==> src/rtl/fetch_controller_if.sv <==
`default_nettype none
// ============================================================================
// Module      : fetch_controller_if
// Description : Bundles the fetch-controller signals: hazard stall, branch
//               redirect, instruction-memory handshake, and the PC / IF-ID
//               control outputs. slave = controller side, master = the
//               surrounding pipeline (or a testbench).
//               Ports:
//                 stall, branchTaken, branchTarget, memReady   -> controller
//                 memReq, PCWrite, PCSrc, IFIDWrite, IFFlush,
//                 redirectPC, fetchCount                       <- controller
// Revision    : 1.0 - initial release
// ============================================================================
interface fetch_controller_if #(
  parameter int ADDR_WIDTH  = 16,
  parameter int COUNT_WIDTH = 16
);
  logic                   stall;
  logic                   branchTaken;
  logic [ADDR_WIDTH-1:0]  branchTarget;
  logic                   memReady;
  logic                   memReq;
  logic                   PCWrite;
  logic                   PCSrc;
  logic                   IFIDWrite;
  logic                   IFFlush;
  logic [ADDR_WIDTH-1:0]  redirectPC;
  logic [COUNT_WIDTH-1:0] fetchCount;

  modport slave (
    input  stall, branchTaken, branchTarget, memReady,
    output memReq, PCWrite, PCSrc, IFIDWrite, IFFlush, redirectPC, fetchCount
  );

  modport master (
    output stall, branchTaken, branchTarget, memReady,
    input  memReq, PCWrite, PCSrc, IFIDWrite, IFFlush, redirectPC, fetchCount
  );
endinterface
`default_nettype wire

==> src/rtl/fetch_controller.sv <==
`default_nettype none
// ============================================================================
// Module      : fetch_controller
// Description : Instruction-fetch sequencing controller. Arbitrates between
//               the instruction-memory handshake, the hazard-unit stall and a
//               resolved taken branch; drives PC load/select, memory request
//               and IF/ID write/flush. Holds the redirect target and a
//               committed-fetch counter.
//               Ports:
//                 clock  - rising-edge system clock
//                 reset  - synchronous, active-high
//                 bus    - fetch_controller_if.slave (handshake + controls)
// Revision    : 1.0 - initial release
// ============================================================================
module fetch_controller #(
  parameter int ADDR_WIDTH  = 16,
  parameter int COUNT_WIDTH = 16
) (
  input  wire                 clock,
  input  wire                 reset,
  fetch_controller_if.slave   bus
);

  typedef enum logic [1:0] {
    S_FETCH = 2'd0,
    S_STALL = 2'd1,
    S_DRAIN = 2'd2
  } state_t;

  state_t                 r_state;
  state_t                 w_nextState;
  logic [ADDR_WIDTH-1:0]  r_redirectPC;
  logic [COUNT_WIDTH-1:0] r_fetchCount;
  logic                   w_commit;

  // Control outputs are combinational from state and inputs; reset forces
  // them all low so a memory that also sits in reset sees no request.
  always_comb begin
    bus.memReq   = 1'b0;
    bus.PCWrite  = 1'b0;
    bus.PCSrc    = 1'b0;
    bus.IFIDWrite = 1'b0;
    bus.IFFlush  = 1'b0;
    w_commit     = 1'b0;
    w_nextState  = r_state;
    if (!reset) begin
      case (r_state)
        S_FETCH: begin
          bus.memReq = 1'b1;
          if (bus.branchTaken) begin
            bus.IFFlush = 1'b1;
            if (bus.memReady) begin
              // Request completes this cycle: redirect immediately.
              bus.PCWrite = 1'b1;
              bus.PCSrc   = 1'b1;
            end else begin
              // Request still in flight: let it finish, then redirect.
              w_nextState = S_DRAIN;
            end
          end else if (bus.memReady) begin
            if (bus.stall) begin
              w_nextState = S_STALL;
            end else begin
              bus.PCWrite   = 1'b1;
              bus.IFIDWrite = 1'b1;
              w_commit      = 1'b1;
            end
          end
        end
        S_STALL: begin
          if (bus.branchTaken) begin
            bus.PCWrite = 1'b1;
            bus.PCSrc   = 1'b1;
            bus.IFFlush = 1'b1;
            w_nextState = S_FETCH;
          end else if (!bus.stall) begin
            // PC was never written, so re-entering FETCH refetches it.
            w_nextState = S_FETCH;
          end
        end
        S_DRAIN: begin
          bus.memReq  = 1'b1;
          bus.IFFlush = 1'b1;
          if (bus.memReady) begin
            bus.PCWrite = 1'b1;
            bus.PCSrc   = 1'b1;
            w_nextState = S_FETCH;
          end
        end
        default: w_nextState = S_FETCH;
      endcase
    end
  end

  // The IF mux takes branchTarget directly in the cycle branchTaken is seen;
  // the registered copy serves the deferred redirect out of DRAIN. Any new
  // branch overwrites it, so the newest target always wins.
  always_ff @(posedge clock) begin
    if (reset) begin
      r_state      <= S_FETCH;
      r_redirectPC <= '0;
      r_fetchCount <= '0;
    end else begin
      r_state <= w_nextState;
      if (bus.branchTaken) begin
        r_redirectPC <= bus.branchTarget;
      end
      if (w_commit) begin
        r_fetchCount <= r_fetchCount + 1'b1;
      end
    end
  end

  assign bus.redirectPC = r_redirectPC;
  assign bus.fetchCount = r_fetchCount;

endmodule
`default_nettype wire

==> src/flat_wrapper.sv <==
// flat-port wrapper written by rule: the top's interface ports become plain ports
module fetch_controller_flat 
#(
  parameter int ADDR_WIDTH  = 16,
  parameter int COUNT_WIDTH = 16
)
  (clock, reset, bus_stall, bus_branchTaken, bus_branchTarget, bus_memReady, bus_memReq, bus_PCWrite, bus_PCSrc, bus_IFIDWrite, bus_IFFlush, bus_redirectPC, bus_fetchCount);
  fetch_controller_if #(.ADDR_WIDTH(ADDR_WIDTH), .COUNT_WIDTH(COUNT_WIDTH)) bus_i ();
  input  wire clock;
  input  wire reset;
  input wire logic [$bits(bus_i.stall)-1:0] bus_stall;
  input wire logic [$bits(bus_i.branchTaken)-1:0] bus_branchTaken;
  input wire logic [$bits(bus_i.branchTarget)-1:0] bus_branchTarget;
  input wire logic [$bits(bus_i.memReady)-1:0] bus_memReady;
  output wire logic [$bits(bus_i.memReq)-1:0] bus_memReq;
  output wire logic [$bits(bus_i.PCWrite)-1:0] bus_PCWrite;
  output wire logic [$bits(bus_i.PCSrc)-1:0] bus_PCSrc;
  output wire logic [$bits(bus_i.IFIDWrite)-1:0] bus_IFIDWrite;
  output wire logic [$bits(bus_i.IFFlush)-1:0] bus_IFFlush;
  output wire logic [$bits(bus_i.redirectPC)-1:0] bus_redirectPC;
  output wire logic [$bits(bus_i.fetchCount)-1:0] bus_fetchCount;
  assign bus_i.stall = bus_stall;
  assign bus_i.branchTaken = bus_branchTaken;
  assign bus_i.branchTarget = bus_branchTarget;
  assign bus_i.memReady = bus_memReady;
  assign bus_memReq = bus_i.memReq;
  assign bus_PCWrite = bus_i.PCWrite;
  assign bus_PCSrc = bus_i.PCSrc;
  assign bus_IFIDWrite = bus_i.IFIDWrite;
  assign bus_IFFlush = bus_i.IFFlush;
  assign bus_redirectPC = bus_i.redirectPC;
  assign bus_fetchCount = bus_i.fetchCount;
  fetch_controller #(.ADDR_WIDTH(ADDR_WIDTH), .COUNT_WIDTH(COUNT_WIDTH)) u_core (.clock(clock), .reset(reset), .bus(bus_i));
endmodule
==> config.mk <==
export PLATFORM = asap7
export DESIGN_NAME = fetch_controller_flat
export DESIGN_NICKNAME = d
export VERILOG_FILES = /design/src/rtl/fetch_controller_if.sv /design/src/rtl/fetch_controller.sv /design/src/flat_wrapper.sv
export SDC_FILE = /design/constraint.sdc
export NUM_CORES = 1
export LEC_CHECK = 0
export ABC_AREA = 1
export BUFFER_PORTS_ARGS = -buffer_cell BUFx3_ASAP7_75t_R
export CAP_MARGIN = 40
export CORE_UTILIZATION = 45
export CORNER = BC
export CTS_BUF_LIST = BUFx16f_ASAP7_75t_R
export CTS_CLUSTER_SIZE = 24
export DETAILED_ROUTE_END_ITERATION = 10
export PLACE_DENSITY_LB_ADDON = 0.05
export SKIP_LAST_GASP = 1
export SYNTH_ARGS = -nofsm -noshare
export SYNTH_HDL_FRONTEND = slang
export SYNTH_SLANG_ARGS = --single-unit
==> constraint.sdc <==
# times in ps, capacitances in fF
create_clock -name clock -period 220 [get_ports clock]
set_input_delay 44 -clock clock [delete_from_list [all_inputs] [get_ports clock]]
set_output_delay 44 -clock clock [all_outputs]
set_load 5 [all_outputs]
Yosys cells after proc, flatten, opt, wreduce, memory -nomap -nowiden:

Index checks and enable logic that the tools add are counted.

* bits in registers: 34
* input bits: 21
* output and inout bits: 37

* $add $sub $neg: 1
* eq/ne operators: 7
* muxes and demuxes: 25
* reduce and logical (&&, ||, !) cells: 4

Operator list (count)
* adder 16 x 1 -> 16 bit, second input constant: 1
* 2-to-1 mux 1 bit: 14
* 2-to-1 mux 2 bit: 7
* != test 3 bit, second input constant: 4
* case mux 1 bit (3 select lines): 2
* case mux 2 bit (3 select lines): 1
* AND reduction 5 bit: 1
* OR reduction 2 bit: 2
* == test 2 x 1 -> 1 bit, second input constant: 1
* == test 2 bit, second input constant: 1
* zero test 2 bit: 1
* != test 2 bit, second input constant: 1
* case mux 1 bit (2 select lines): 1

Depth between registers and ports, before layout:

Gate-level depths: netlist of run 1.

* word-level depth: 5
* gate-level depth with buffers: 8
* gate-level depth less buffers: 8

Least setup slack after synthesis of run 1:

No wires, ideal clock.

* kind: reg-to-output
* start: reg u_core.r_state[1]
* end: out bus_PCWrite
* arrival time: 151.2 ps
* required time: 176.0 ps
* setup slack: 24.8 ps
* cell stages (with the launch flop): 7
* path buffers: 1
* path through: DFFHQNx1 > INVx2 > NOR2x2 > INVx1 > OA211x2 > BUFx2 > AO21x1

* longest elaborated chain between the ends: 3

RTL lines
* from (decl): line fetch_controller.sv:30 `state_t r_state;`
* from (signal assigned): line fetch_controller.sv:104 `r_state <= w_nextState;`
* == test 2 bit, or another cell as far along: line fetch_controller.sv:47 `case (r_state)`
* case mux 1 bit (3 select lines) (*): line fetch_controller.sv:47
* 2-to-1 mux 1 bit (*): line fetch_controller.sv:46 `if (!reset) begin`
* to (decl): line flat_wrapper.sv:16 `output wire logic [$bits(bus_i.PCWrite)-1:0] bus_PCWrite;`

Every way passes the cells marked *; elsewhere a longest branch is shown, timed or not.

Worst setup path after layout of run 1:

Ends and elaborated chain as after synthesis.

==> results of run 1 <==
-- sequential cells by signal (all words and copies together) (netlist names) --
register and flops:
u_core.bus.fetchCount 16, u_core.bus.redirectPC 16, u_core.r_state 2
-- per-stage QoR --
stage          hold WS, ps  instances    util  power, mW  setup WS [ps]
2_1_floorplan        41.51        228       -     0.3264          24.80
3_3_place_gp         43.18        336  0.5741     0.3564          19.39
3_5_place_dp         43.31        336  0.5741     0.3565          18.50
4_1_cts              26.39        344  0.6089     0.7132          3.604
5_1_grt              25.70        348  0.6158     0.7252         0.4261
6_report             26.81        348  0.6158     0.7098          5.323
-- where the power goes --
part           switching [mW]  internal, mW
sequential            0.00455         0.246
combinational          0.0530        0.0493
clock                   0.107         0.250
total                   0.165         0.545
-- layout by cell type, fill, tap and decap left out, types with 2 or more instances in the layout --
cell type / count
NOR2x1_ASAP7_75t_R: 25
AO21x1_ASAP7_75t_R: 5
BUFx16f_ASAP7_75t_R: 6
OA21x2_ASAP7_75t_R: 37
NAND3x2_ASAP7_75t_R: 2
INVx2_ASAP7_75t_R: 6
DFFHQNx1_ASAP7_75t_R: 33
AND3x1_ASAP7_75t_R: 4
AND2x2_ASAP7_75t_R: 6
NAND3x1_ASAP7_75t_R: 2
AND2x4_ASAP7_75t_R: 3
BUFx3_ASAP7_75t_R: 65
NAND2x1_ASAP7_75t_R: 20
OA211x2_ASAP7_75t_R: 2
NOR2x2_ASAP7_75t_R: 9
AOI21x1_ASAP7_75t_R: 8
INVx1_ASAP7_75t_R: 39
OAI21x1_ASAP7_75t_R: 8
NAND2x2_ASAP7_75t_R: 2
-- per-layer routing --
layer / vias up / global-route usage
M1: 834 / -
M2: 980 / 0.1533
M3: 106 / 0.1096
M4: 36 / 0.03142
M5: 0 / 0.03101
M6: 0 / 0
M7: - / 0
-- worst max-delay path, cell delays in order, from the launching register on --
cell and delay (ps):
DFFHQNx2_ASAP7_75t_R 50, INVx2_ASAP7_75t_R 11, NOR2x2_ASAP7_75t_R 11, INVx1_ASAP7_75t_R 6, OA211x2_ASAP7_75t_R 27, AO21x1_ASAP7_75t_R 17
BUFx3_ASAP7_75t_R 17
-- cells by family after synthesis --
family | count (synthesis) | share of synthesized area
AND/OR/NAND/NOR | 77 | 0.2949
buffers and inverters | 55 | 0.1127
flip-flops | 34 | 0.3549
AO/OA/AOI/OAI | 62 | 0.2375
-- area by class of cell --
class,instances,area share
repair buffers,66,0.1600
well taps,56,0.04480
clock buffers,6,0.05280
clock inverters,2,0.003200
multi-input cells,139,0.4080
flip-flops and latches,34,0.2724
inverters,45,0.05880
-- repair_timing --
action | 4_1_cts | 5_1_grt
setup endpoints to repair | 1 | 1
setup buffers | 0 | 4
resized for setup | 1 | 0
pin swaps | 0 | 2
hold buffers | 0 | 0
-- path summary, 6_finish.rpt --
check | slack, ps | start | end
max | 5 | u_core.r_state[1] | bus_PCWrite
min | 27 | bus_branchTarget[3] | u_core.bus.redirectPC[3]
max reg2reg | 47 | u_core.r_state[1] | u_core.bus.fetchCount[13]
min reg2reg | 43 | u_core.bus.fetchCount[10] | u_core.bus.fetchCount[10]
==> Flow_metrics.wiki, run 1 <==
{| class="wikitable"
! Metric !! Value
|-
| Mapped cell area || 27.94 um2
|-
| Async S/R FF share, synth || 0
|-
| TritonCTS clock tree || built
|-
| Worst-path maximum fanout || 5
|-
| Top cell type's share of synthesized area || 0.3549
|-
| Hold Vio Cnt, Final || 0
|-
| Via count of the first global-routing pass || 1,843
|-
| Status || finished, final reports clean
|-
| Kind of critical path || register to output port
|-
| Peak clock frequency supported by timing || 4658 MHz
|-
| Nets in the synthesized netlist || 249
|-
| Level count of the clock H-tree || 2
|-
| Die X || 9.878 um
|-
| Yosys warning total || 1
|-
| Global-route congestion overflow total || 0
|-
| Largest voltage drop on the vdd net || 0.005100 V
|-
| Post-layout min period || 214.7 ps
|-
| Number of design rule violations left after detail routing || 0
|-
| Data arrival time of the critical path || 171 ps
|-
| Setup crit end kind || output port
|-
| Number of routed nets with antenna violations || 0
|-
| Gate count after technology mapping || 228
|-
| Port Buffers || 57
|-
| Register area || 9.929 um2
|-
| Top cells by instance count after synthesis || 39 x INVx1_ASAP7_75t_R, 37 x OA21x2_ASAP7_75t_R, 34 x DFFHQNx1_ASAP7_75t_R, 25 x NOR2x1_ASAP7_75t_R, 20 x NAND2x1_ASAP7_75t_R
|-
| Setup violators final || 0
|-
| Data required time of the critical path || 176 ps
|-
| Highest routed metal layer || M5
|-
| Crit start category || register
|-
| Initial drt markers || 24
|-
| M3 wire length || 215 um
|-
| Setup repair after global routing missed its margin || no
|-
| Wire length of the first global-routing pass || 827 um
|-
| Detail Placement HPWL || 402.3 um
|-
| Vias || 1,956
|-
| Number of sinks on the clock net || 34
|-
| Height of the chip || 9.878 um
|-
| PD cells || 19,470 nW/um2
|-
| Footprint of the multi-input gates || 14.87 um2
|-
| Layout filler cell count || 347
|-
| Worst-skew pair later-pin latency || 32 ps
|-
| Initial Util || 0.4719
|-
| Hold path depth || 2
|-
| I/O pin count || 58
|-
| Slew at the pin closest to its max-slew limit || 48.24 ps
|-
| Vias/cell || 5.621
|-
| Number of nets in the layout || 312
|-
| Top_reg_cell synth || DFFHQNx1_ASAP7_75t_R
|-
| Placement row count || 28
|-
| Weighted congestion reported at the end of routability-driven placement || 0.5538
|-
| Clock Root Buffer || BUFx16f_ASAP7_75t_R
|-
| Core box area || 59.19 um2
|-
| Final non-filler cell area || 36.45 um2
|-
| Average cell area after synthesis || 0.1225 um2
|-
| Detailed Route WL || 504 um
|-
| Part of the Yosys area used for sequential elements || 0.3549
|-
| Static Leakage || 23.11 nW
|-
| DR WL M4 || 50 um
|-
| Count of state elements after synthesis || 34
|-
| 1st-pass router iterations || 3
|-
| Max-slew violation count || 0
|-
| Cell type with the highest aggregate area in the netlist || DFFHQNx1_ASAP7_75t_R
|-
| Most frequent cell after synthesis || INVx1_ASAP7_75t_R
|-
| Synth unique cells || 28
|-
| Worst min-delay path class || input pin to register
|-
| Die area || 97.57 um2
|-
| Worst slew margin relative to its limit || 0.8493
|-
| Layout Area Growth over Synthesis || 30.48%
|-
| Most area-consuming cells after synthesis || DFFHQNx1_ASAP7_75t_R 35%, OA21x2_ASAP7_75t_R 14%, NOR2x1_ASAP7_75t_R 7.8%, NAND2x1_ASAP7_75t_R 6.3%, INVx1_ASAP7_75t_R 6.1%
|-
| Clk buf depth || 2
|-
| Clock-pin slew on the worst setup and hold paths || 8 ps
|-
| All-Layer GR Usage || 0.06578
|-
| Detailed-route wire length per cell || 1.448 um
|-
| Count of maximum capacitance violations || 0
|-
| Final Cycle Share || 0.9758
|-
| Number of CTS-inserted buffers || 5
|-
| Skew final || 1.790 ps
|-
| Final setup TNS || 0 ps
|-
| Fraction of layout instances using a drive strength above 1 || 0.4863
|-
| Wire length the detailed router placed on M2 || 210 um
|-
| Number of antenna cells inserted || 0
|-
| Worst reg2reg path depth || 7
|-
| Placed instance area || 33.99 um2
|-
| Maximum number of pins on one net before global-route repair || 23
|}
Note: power is estimated with default switching activity, not from simulation.
==> run 2: changes to the inputs <==
--- a/config.mk
+++ b/config.mk
@@ -5,7 +5,6 @@
 export SDC_FILE = /design/constraint.sdc
 export NUM_CORES = 1
 export LEC_CHECK = 0
-export ABC_AREA = 1
 export BUFFER_PORTS_ARGS = -buffer_cell BUFx3_ASAP7_75t_R
 export CAP_MARGIN = 40
 export CORE_UTILIZATION = 45
==> Flow_metrics.wiki, run 2 <==
{| class="wikitable"
! Metric !! Value
|-
| Chain of cells forming the critical path || INVx1, AO21x1, AND2x2, OA21x2, OR2x2, BUFx3 (was INVx2, NOR2x2, INVx1, OA211x2, AO21x1, BUFx3)
|-
| Most area-consuming cells after synthesis || DFFHQNx1_ASAP7_75t_R 44%, OA211x2_ASAP7_75t_R 9.9%, NAND2x1_ASAP7_75t_R 8.2%, INVx1_ASAP7_75t_R 7.6%, AND2x2_ASAP7_75t_R 2.7% (was DFFHQNx1_ASAP7_75t_R 35%, OA21x2_ASAP7_75t_R 14%, NOR2x1_ASAP7_75t_R 7.8%, NAND2x1_ASAP7_75t_R 6.3%, INVx1_ASAP7_75t_R 6.1%)
|-
| Static Leakage || 20.86 nW (was 23.11 nW)
|-
| Data arrival time of the critical path || 166 ps (was 171 ps)
|-
| Port Buffers || 57 (unchanged)
|-
| Crit-path leading delay family || flip-flops (unchanged)
|-
| Worst min-delay path class || input pin to register (unchanged)
|-
| Slew at the pin closest to its max-slew limit || 45.06 ps (was 48.24 ps)
|-
| RR Endpoint || u_core.bus.fetchCount[10] (was u_core.bus.fetchCount[13])
|-
| Worst-skew pair later-pin latency || 31 ps (was 32 ps)
|-
| Part of the Yosys area used for sequential elements || 0.4436 (was 0.3549)
|-
| Most frequent cell after synthesis || INVx1_ASAP7_75t_R (unchanged)
|-
| Final non-filler cell total || 294 (was 348)
|-
| Number of buffers and inverters on the critical path || 2 (was 3)
|-
| Top_reg_cell synth || DFFHQNx1_ASAP7_75t_R (unchanged)
|-
| Vias/cell || 5.864 (was 5.621)
|-
| Die X || 9.047 um (was 9.878 um)
|-
| Launch point of the worst reg-to-reg path || u_core.bus.fetchCount[2] (was u_core.r_state[1])
|-
| Number of CTS-inserted buffers || 5 (unchanged)
|-
| Number of antenna cells inserted || 0 (unchanged)
|-
| Combinational family with the most area after synthesis || simple AND/OR/NAND/NOR gates (unchanged)
|-
| Detailed-route wire length per cell || 1.469 um (was 1.448 um)
|-
| M3 wire length || 208 um (was 215 um)
|-
| Number of routed nets with antenna violations || 0 (unchanged)
|-
| Setup violators final || 0 (unchanged)
|-
| Slack of the worst reg-to-reg path || 23 ps (was 47 ps)
|-
| Worst slew margin relative to its limit || 0.8592 (was 0.8493)
|-
| Weighted congestion reported at the end of routability-driven placement || 0.5159 (was 0.5538)
|-
| Number of nets in the layout || 264 (was 312)
|-
| Layout Area Growth over Synthesis || 37.90% (was 30.48%)
|-
| Top cells by instance count after synthesis || 39 x INVx1_ASAP7_75t_R, 34 x DFFHQNx1_ASAP7_75t_R, 21 x NAND2x1_ASAP7_75t_R, 19 x OA211x2_ASAP7_75t_R (was 39 x INVx1_ASAP7_75t_R, 37 x OA21x2_ASAP7_75t_R, 34 x DFFHQNx1_ASAP7_75t_R, 25 x NOR2x1_ASAP7_75t_R, 20 x NAND2x1_ASAP7_75t_R)
|-
| Simple-gate share of the synthesized area || 0.2707 (was 0.2949)
|-
| Level count of the clock H-tree || 2 (unchanged)
|-
| Placement row count || 25 (was 28)
|-
| Post-layout min period || 209.7 ps (was 214.7 ps)
|-
| DR WL M4 || 40 um (was 50 um)
|-
| Average cell area after synthesis || 0.1256 um2 (was 0.1225 um2)
|-
| Max-slew violation count || 0 (unchanged)
|-
| TritonCTS clock tree || built (unchanged)
|-
| Instance count after placement with tap cells included || 285 (was 336)
|-
| Data required time of the critical path || 176 ps (about the same)
|-
| Capture endpoint of the worst hold path || u_core.r_state[0] (was u_core.bus.redirectPC[3])
|-
| Post-route total power || 0.6417 mW (was 0.7098 mW)
|-
| Depth of the critical timing path with buffers and inverters included || 6 (unchanged)
|-
| Setup crit end kind || output port (unchanged)
|-
| Clock-pin slew on the worst setup and hold paths || 8 ps (about the same)
|-
| Async S/R FF share, synth || 0 (unchanged)
|-
| Gate count after technology mapping || 178 (was 228)
|-
| Final Cycle Share || 0.9530 (was 0.9758)
|-
| Top cell type's share of synthesized area || 0.4436 (was 0.3549)
|-
| Height of the chip || 9.047 um (was 9.878 um)
|-
| Worst Hold Launch || bus_memReady (was bus_branchTarget[3])
|-
| Count of state elements after synthesis || 34 (unchanged)
|-
| Detailed Route WL || 432 um (was 504 um)
|-
| Largest voltage drop on the vdd net || 0.005842 V (was 0.005100 V)
|-
| Clock Root Buffer || BUFx16f_ASAP7_75t_R (unchanged)
|-
| 1st-pass router iterations || 3 (unchanged)
|-
| Critical Path Max Stage Delay || 41 ps (was 50 ps)
|-
| Global-route congestion overflow total || 0 (unchanged)
|-
| Nets in the synthesized netlist || 199 (was 249)
|-
| Wire length of the first global-routing pass || 700 um (was 827 um)
|-
| Initial drt markers || 13 (was 24)
|-
| Worst reg2reg path depth || 5 (was 7)
|-
| NetSw || 0.1476 mW (was 0.1648 mW)
|-
| Count of maximum capacitance violations || 0 (unchanged)
|-
| Peak clock frequency supported by timing || 4770 MHz (was 4658 MHz)
|-
| Detail Placement HPWL || 350.3 um (was 402.3 um)
|-
| Hold path depth || 2 (unchanged)
|-
| Critical Path Slowest Stage Cell || DFFHQNx1_ASAP7_75t_R (was DFFHQNx2_ASAP7_75t_R)
|-
| Via count of the first global-routing pass || 1,667 (was 1,843)
|-
| Core box area || 47.39 um2 (was 59.19 um2)
|-
| Yosys warning total || 1 (unchanged)
|-
| Internal power || 0.4941 mW (was 0.5450 mW)
|-
| Fraction of power consumed by combinational cells || 0.126 (was 0.144)
|-
| Commonest non-fill, non-tap cell in the layout || BUFx3_ASAP7_75t_R (unchanged)
|-
| Kind of critical path || register to output port (unchanged)
|-
| I/O pin count || 58 (unchanged)
|-
| Number of design rule violations left after detail routing || 0 (unchanged)
|-
| PD cells || 20,820 nW/um2 (was 19,470 nW/um2)
|-
| Die area || 81.85 um2 (was 97.57 um2)
|-
| Cell type with the highest aggregate area in the netlist || DFFHQNx1_ASAP7_75t_R (unchanged)
|-
| Adder-cell area share of the yosys netlist || 0 (unchanged)
|-
| Fraction of layout instances using a drive strength above 1 || 0.4713 (was 0.4863)
|-
| All-Layer GR Usage || 0.06912 (was 0.06578)
|-
| Skew final || 1.859 ps (was 1.790 ps)
|-
| Setup repair after global routing missed its margin || no (unchanged)
|-
| Wire length the detailed router placed on M2 || 152 um (was 210 um)
|-
| Crit start category || register (unchanged)
|-
| Final setup TNS || 0 ps (unchanged)
|-
| Portion of total power attributed to sequential cells || 0.391 (was 0.353)
|-
| Xor and xnor fraction of the mapped netlist area || 0.04501 (was 0)
|-
| Proportion of power drawn by the clock network || 0.483 (was 0.503)
|-
| Clk buf depth || 2 (unchanged)
|-
| Vias || 1,724 (was 1,956)
|-
| Most frequent cells in the layout || 64 x BUFx3_ASAP7_75t_R, 40 x INVx1_ASAP7_75t_R, 34 x DFFHQNx1_ASAP7_75t_R (was 65 x BUFx3_ASAP7_75t_R, 39 x INVx1_ASAP7_75t_R, 37 x OA21x2_ASAP7_75t_R)
|-
| Switching share of total power || 0.2301 (was 0.2322)
|-
| Initial Util || 0.4717 (was 0.4719)
|-
| Hold Vio Cnt, Final || 0 (unchanged)
|-
| Mapped cell area || 22.35 um2 (was 27.94 um2)
|-
| Fraction of the mapped netlist area in compound gates || 0.1416 (was 0.2375)
|-
| Synth unique cells || 23 (was 28)
|-
| Status || finished, final reports clean (unchanged)
|-
| Worst-path maximum fanout || 4 (was 5)
|-
| Number of sinks on the clock net || 34 (unchanged)
|-
| Maximum number of pins on one net before global-route repair || 28 (was 23)
|}
[run 2: area by class of cell]
type,instances,area (um2)
clock buffer,5,1.604
clock inverter,3,0.1604
fill,259,16.56
inverter,39,1.706
multi-input combinational,98,10.24
sequential,34,9.914
tap,50,1.458
timing repair buffer,65,5.745
[run 2: what timing repair did]
action                                  CTS  global route
setup buffers                             0             1
gates resized for setup                   1             0
hold buffers                              0             0
endpoints found under the setup margin    1             1
pin swaps                                 0             1
[run 2: metal layers]
metal	vias to the layer above	global-route usage	share of wire
M1	707	-	-
M2	883	0.1286	0.35
M3	97	0.1384	0.48
M4	37	0.03958	0.093
M5	0	0.03217	0.072
M6	0	0	0
M7	-	0	0
[run 2: kinds of logic after synthesis]
group                  Yosys count
buffers and inverters           46
AO/OA/AOI/OAI                   28
XOR/XNOR                         6
AND/OR/NAND/NOR                 64
flip-flops                      34
[run 2: worst reg2reg max path, stage by stage, from the launching register on]
cell	delay, ps
DFFHQNx1_ASAP7_75t_R	44
OR4x2_ASAP7_75t_R	38
OR5x1_ASAP7_75t_R	39
OR5x1_ASAP7_75t_R	38
XNOR2x1_ASAP7_75t_R	18
AND2x4_ASAP7_75t_R	14
[run 2: power by group through the flow]
stage / combinational (mW) / sequential [mW] / clock, mW
final: 0.0809 / 0.251 / 0.310
after global routing: 0.0840 / 0.251 / 0.322
after CTS: 0.0811 / 0.251 / 0.314
after detailed placement: 0.0808 / 0.256 / 0
after global placement: 0.0800 / 0.255 / 0
after floorplan: 0.0496 / 0.255 / 0
[run 2: stage by stage]
| stage | setup WS (ps) | utilization | area [um2] | hold WS [ps] |
|---|---|---|---|---|
| detailed placement | 19.50 | 0.6111 | 28.96 | 48.28 |
| finish | 10.34 | 0.6505 | 30.82 | 29.84 |
| floorplan | 21.71 | - | 22.35 | 46.64 |
| CTS | 0.6821 | 0.6486 | 30.73 | 29.24 |
| global route | 5.154 | 0.6505 | 30.82 | 28.74 |
| global placement | 20.85 | 0.6111 | 28.96 | 48.31 |
[run 2: how the worst max path moves through the flow]
stage,from,to
6_report,u_core.r_state[1],bus_PCWrite
5_1_grt,u_core.r_state[1],bus_PCWrite
4_1_cts,u_core.r_state[1],bus_PCWrite
3_5_place_dp,bus_memReady,bus_PCWrite
3_3_place_gp,bus_memReady,bus_PCWrite
2_1_floorplan,u_core.bus.fetchCount[0],u_core.bus.fetchCount[10]
==> run 3: changes to the inputs <==
--- a/config.mk
+++ b/config.mk
@@ -7,6 +7,7 @@
 export LEC_CHECK = 0
 export BUFFER_PORTS_ARGS = -buffer_cell BUFx3_ASAP7_75t_R
 export CAP_MARGIN = 40
+export CORE_MARGIN = 1
 export CORE_UTILIZATION = 45
 export CORNER = BC
 export CTS_BUF_LIST = BUFx16f_ASAP7_75t_R
==> constraint.sdc (replaced) <==
# times in ps, capacitances in fF
create_clock -name clock -period 250 [get_ports clock]
set_input_delay 50 -clock clock [delete_from_list [all_inputs] [get_ports clock]]
set_output_delay 50 -clock clock [all_outputs]
set_load 5 [all_outputs]
==> Flow_metrics.wiki, run 3 (synthesis results as in run 2) <==
{| class="wikitable"
! Metric !! Value
|-
| Worst Hold Launch || bus_memReady (unchanged)
|-
| Worst slew margin relative to its limit || 0.7713 (was 0.8592)
|-
| Maximum number of pins on one net before global-route repair || 32 (was 28)
|-
| PD cells || 18,620 nW/um2 (was 20,820 nW/um2)
|-
| Setup crit end kind || output port (unchanged)
|-
| Via count of the first global-routing pass || 1,662 (was 1,667)
|-
| Setup fix buffers added after clock tree synthesis || 0 (unchanged)
|-
| Register area || 9.914 um2 (unchanged)
|-
| Vias/cell || 5.844 (was 5.864)
|-
| Placement row count || 25 (unchanged)
|-
| Initial drt markers || 46 (was 13)
|-
| Detail Placement HPWL || 333.5 um (was 350.3 um)
|-
| Number of buffers inserted for hold repair after clock tree synthesis || 0 (unchanged)
|-
| I/O pin count || 58 (unchanged)
|-
| Global-route congestion overflow total || 0 (unchanged)
|-
| Wire length of the first global-routing pass || 710 um (was 700 um)
|-
| Layout Area Growth over Synthesis || 35.23% (was 37.90%)
|-
| TritonCTS clock tree || built (unchanged)
|-
| Post-layout min period || 228.8 ps
|-
| Port Buffers || 57 (unchanged)
|-
| Die area || 81.85 um2 (unchanged)
|-
| Footprint of the multi-input gates || 10.22 um2 (was 10.24 um2)
|-
| Clock-pin slew on the worst setup and hold paths || 8 ps (about the same)
|-
| 1st-pass router iterations || 3 (unchanged)
|-
| Launch point of the worst reg-to-reg path || u_core.bus.fetchCount[0] (was u_core.bus.fetchCount[2])
|-
| Worst min-delay path class || input pin to register (unchanged)
|-
| Max-slew violation count || 0 (unchanged)
|-
| Peak clock frequency supported by timing || 4372 MHz
|-
| Height of the chip || 9.047 um (unchanged)
|-
| Worst hold-check slack || 35.22 ps (was 29.84 ps)
|-
| Commonest non-fill, non-tap cell in the layout || BUFx3_ASAP7_75t_R (unchanged)
|-
| Weighted congestion reported at the end of routability-driven placement || 0.5165 (was 0.5159)
|-
| Fraction of layout instances using a drive strength above 1 || 0.4538 (was 0.4713)
|-
| Crit start category || register (unchanged)
|-
| Setup violators final || 0 (unchanged)
|-
| Layout filler cell count || 236 (was 259)
|-
| Most frequent cells in the layout || 59 x BUFx3_ASAP7_75t_R, 40 x INVx1_ASAP7_75t_R, 34 x DFFHQNx1_ASAP7_75t_R (was 64 x BUFx3_ASAP7_75t_R, 40 x INVx1_ASAP7_75t_R, 34 x DFFHQNx1_ASAP7_75t_R)
|-
| Vias || 1,683 (was 1,724)
|-
| Worst-skew pair later-pin latency || 31 ps (about the same)
|-
| Critical Path Slowest Stage Cell || OR4x1_ASAP7_75t_R (was DFFHQNx1_ASAP7_75t_R)
|-
| Hold Vio Cnt, Final || 0 (unchanged)
|-
| Detailed Route WL || 423 um (was 432 um)
|-
| Initial Util || 0.4717 (unchanged)
|-
| Critical Path Max Stage Delay || 44 ps (was 41 ps)
|-
| Clock Root Buffer || BUFx16f_ASAP7_75t_R (unchanged)
|-
| Number of routed nets with antenna violations || 0 (unchanged)
|-
| Static Leakage || 19.90 nW (was 20.86 nW)
|-
| Skew final || 1.823 ps (was 1.859 ps)
|-
| Final setup TNS || 0 ps (unchanged)
|-
| Final Cycle Share || 0.9150
|-
| Largest voltage drop on the vdd net || 0.004704 V (was 0.005842 V)
|-
| Detailed-route wire length per cell || 1.469 um (about the same)
|-
| Status || finished, final reports clean (unchanged)
|-
| Critical Path Source || u_core.r_state[1] (unchanged)
|-
| Setup repair after global routing missed its margin || no (unchanged)
|-
| Clk buf depth || 2 (unchanged)
|-
| Level count of the clock H-tree || 2 (unchanged)
|-
| Die X || 9.047 um (unchanged)
|-
| Core box area || 47.39 um2 (unchanged)
|-
| Number of design rule violations left after detail routing || 0 (unchanged)
|-
| All-Layer GR Usage || 0.06996 (was 0.06912)
|-
| Number of nets in the layout || 258 (was 264)
|-
| Kind of critical path || register to output port (unchanged)
|-
| Number of sinks on the clock net || 34 (unchanged)
|-
| Worst-path maximum fanout || 9 (was 4)
|-
| Resize count post-CTS || 0 (was 1)
|-
| Number of CTS-inserted buffers || 5 (unchanged)
|-
| Data arrival time of the critical path || 179 ps (was 166 ps)
|-
| Chain of cells forming the critical path || INVx1, OR4x1, NOR2x1, OR2x2, BUFx3 (was INVx1, AO21x1, AND2x2, OA21x2, OR2x2, BUFx3)
|-
| Number of antenna cells inserted || 0 (unchanged)
|-
| Count of maximum capacitance violations || 0 (unchanged)
|-
| Data required time of the critical path || 200 ps (was 176 ps)
|-
| Slew at the pin closest to its max-slew limit || 73.20 ps (was 45.06 ps)
|}
[run 3: changes by cell type in the layout (fill, tap and decap cells not counted), sizes merged]
cell  change
BUF       -6
[run 3: final cells by class]
class / instances / area share
multi-input combinational: 98 / 0.3382
sequential: 34 / 0.3280
inverter: 39 / 0.05644
timing repair buffer: 59 / 0.1708
tap: 50 / 0.04824
clock inverter: 3 / 0.005306
clock buffer: 5 / 0.05306
[run 3: metal layers]
metal	GRT usage	share of wire	wire, um	up-vias
M1	-	-	-	695
M2	0.1306	0.35	147	853
M3	0.1368	0.48	202	94
M4	0.03750	0.10	43	41
M5	0.03926	0.071	30	0
M6	0	0	0	0
M7	0	0	0	-
[run 3: path summary, 6_finish.rpt]
check / endpoint / slack (ps) / depth (start not counted)
max reg2reg: u_core.bus.fetchCount[10] / 46 / 5
min: u_core.r_state[0] / 35 / 2
max: bus_PCWrite / 21 / 5
min reg2reg: u_core.bus.fetchCount[13] / 48 / 2
[run 3: stage by stage]
step	cells	power (mW)	util	worst slack [ps]	instance area (um2)
after CTS	288	0.5663	0.6378	21.01	30.22
after global placement	280	0.2937	0.6006	38.87	28.46
final	288	0.5629	0.6378	21.25	30.22
after detailed placement	280	0.2946	0.6006	37.94	28.46
after global routing	288	0.5751	0.6378	14.67	30.22
after floorplan	178	0.2683	-	48.75	22.35
[run 3: report_power, final]
| part | internal [mW] | switching [mW] |
|---|---|---|
| clock | 0.185 | 0.0880 |
| combinational | 0.0334 | 0.0357 |
| sequential | 0.215 | 0.00581 |
[run 3: critical path: cells and delay by family, from the launching register on]
kind	cells	cell delay [ps]
DFF	1	40
buffers and inverters	2	30
and+or+nand+nor	3	77
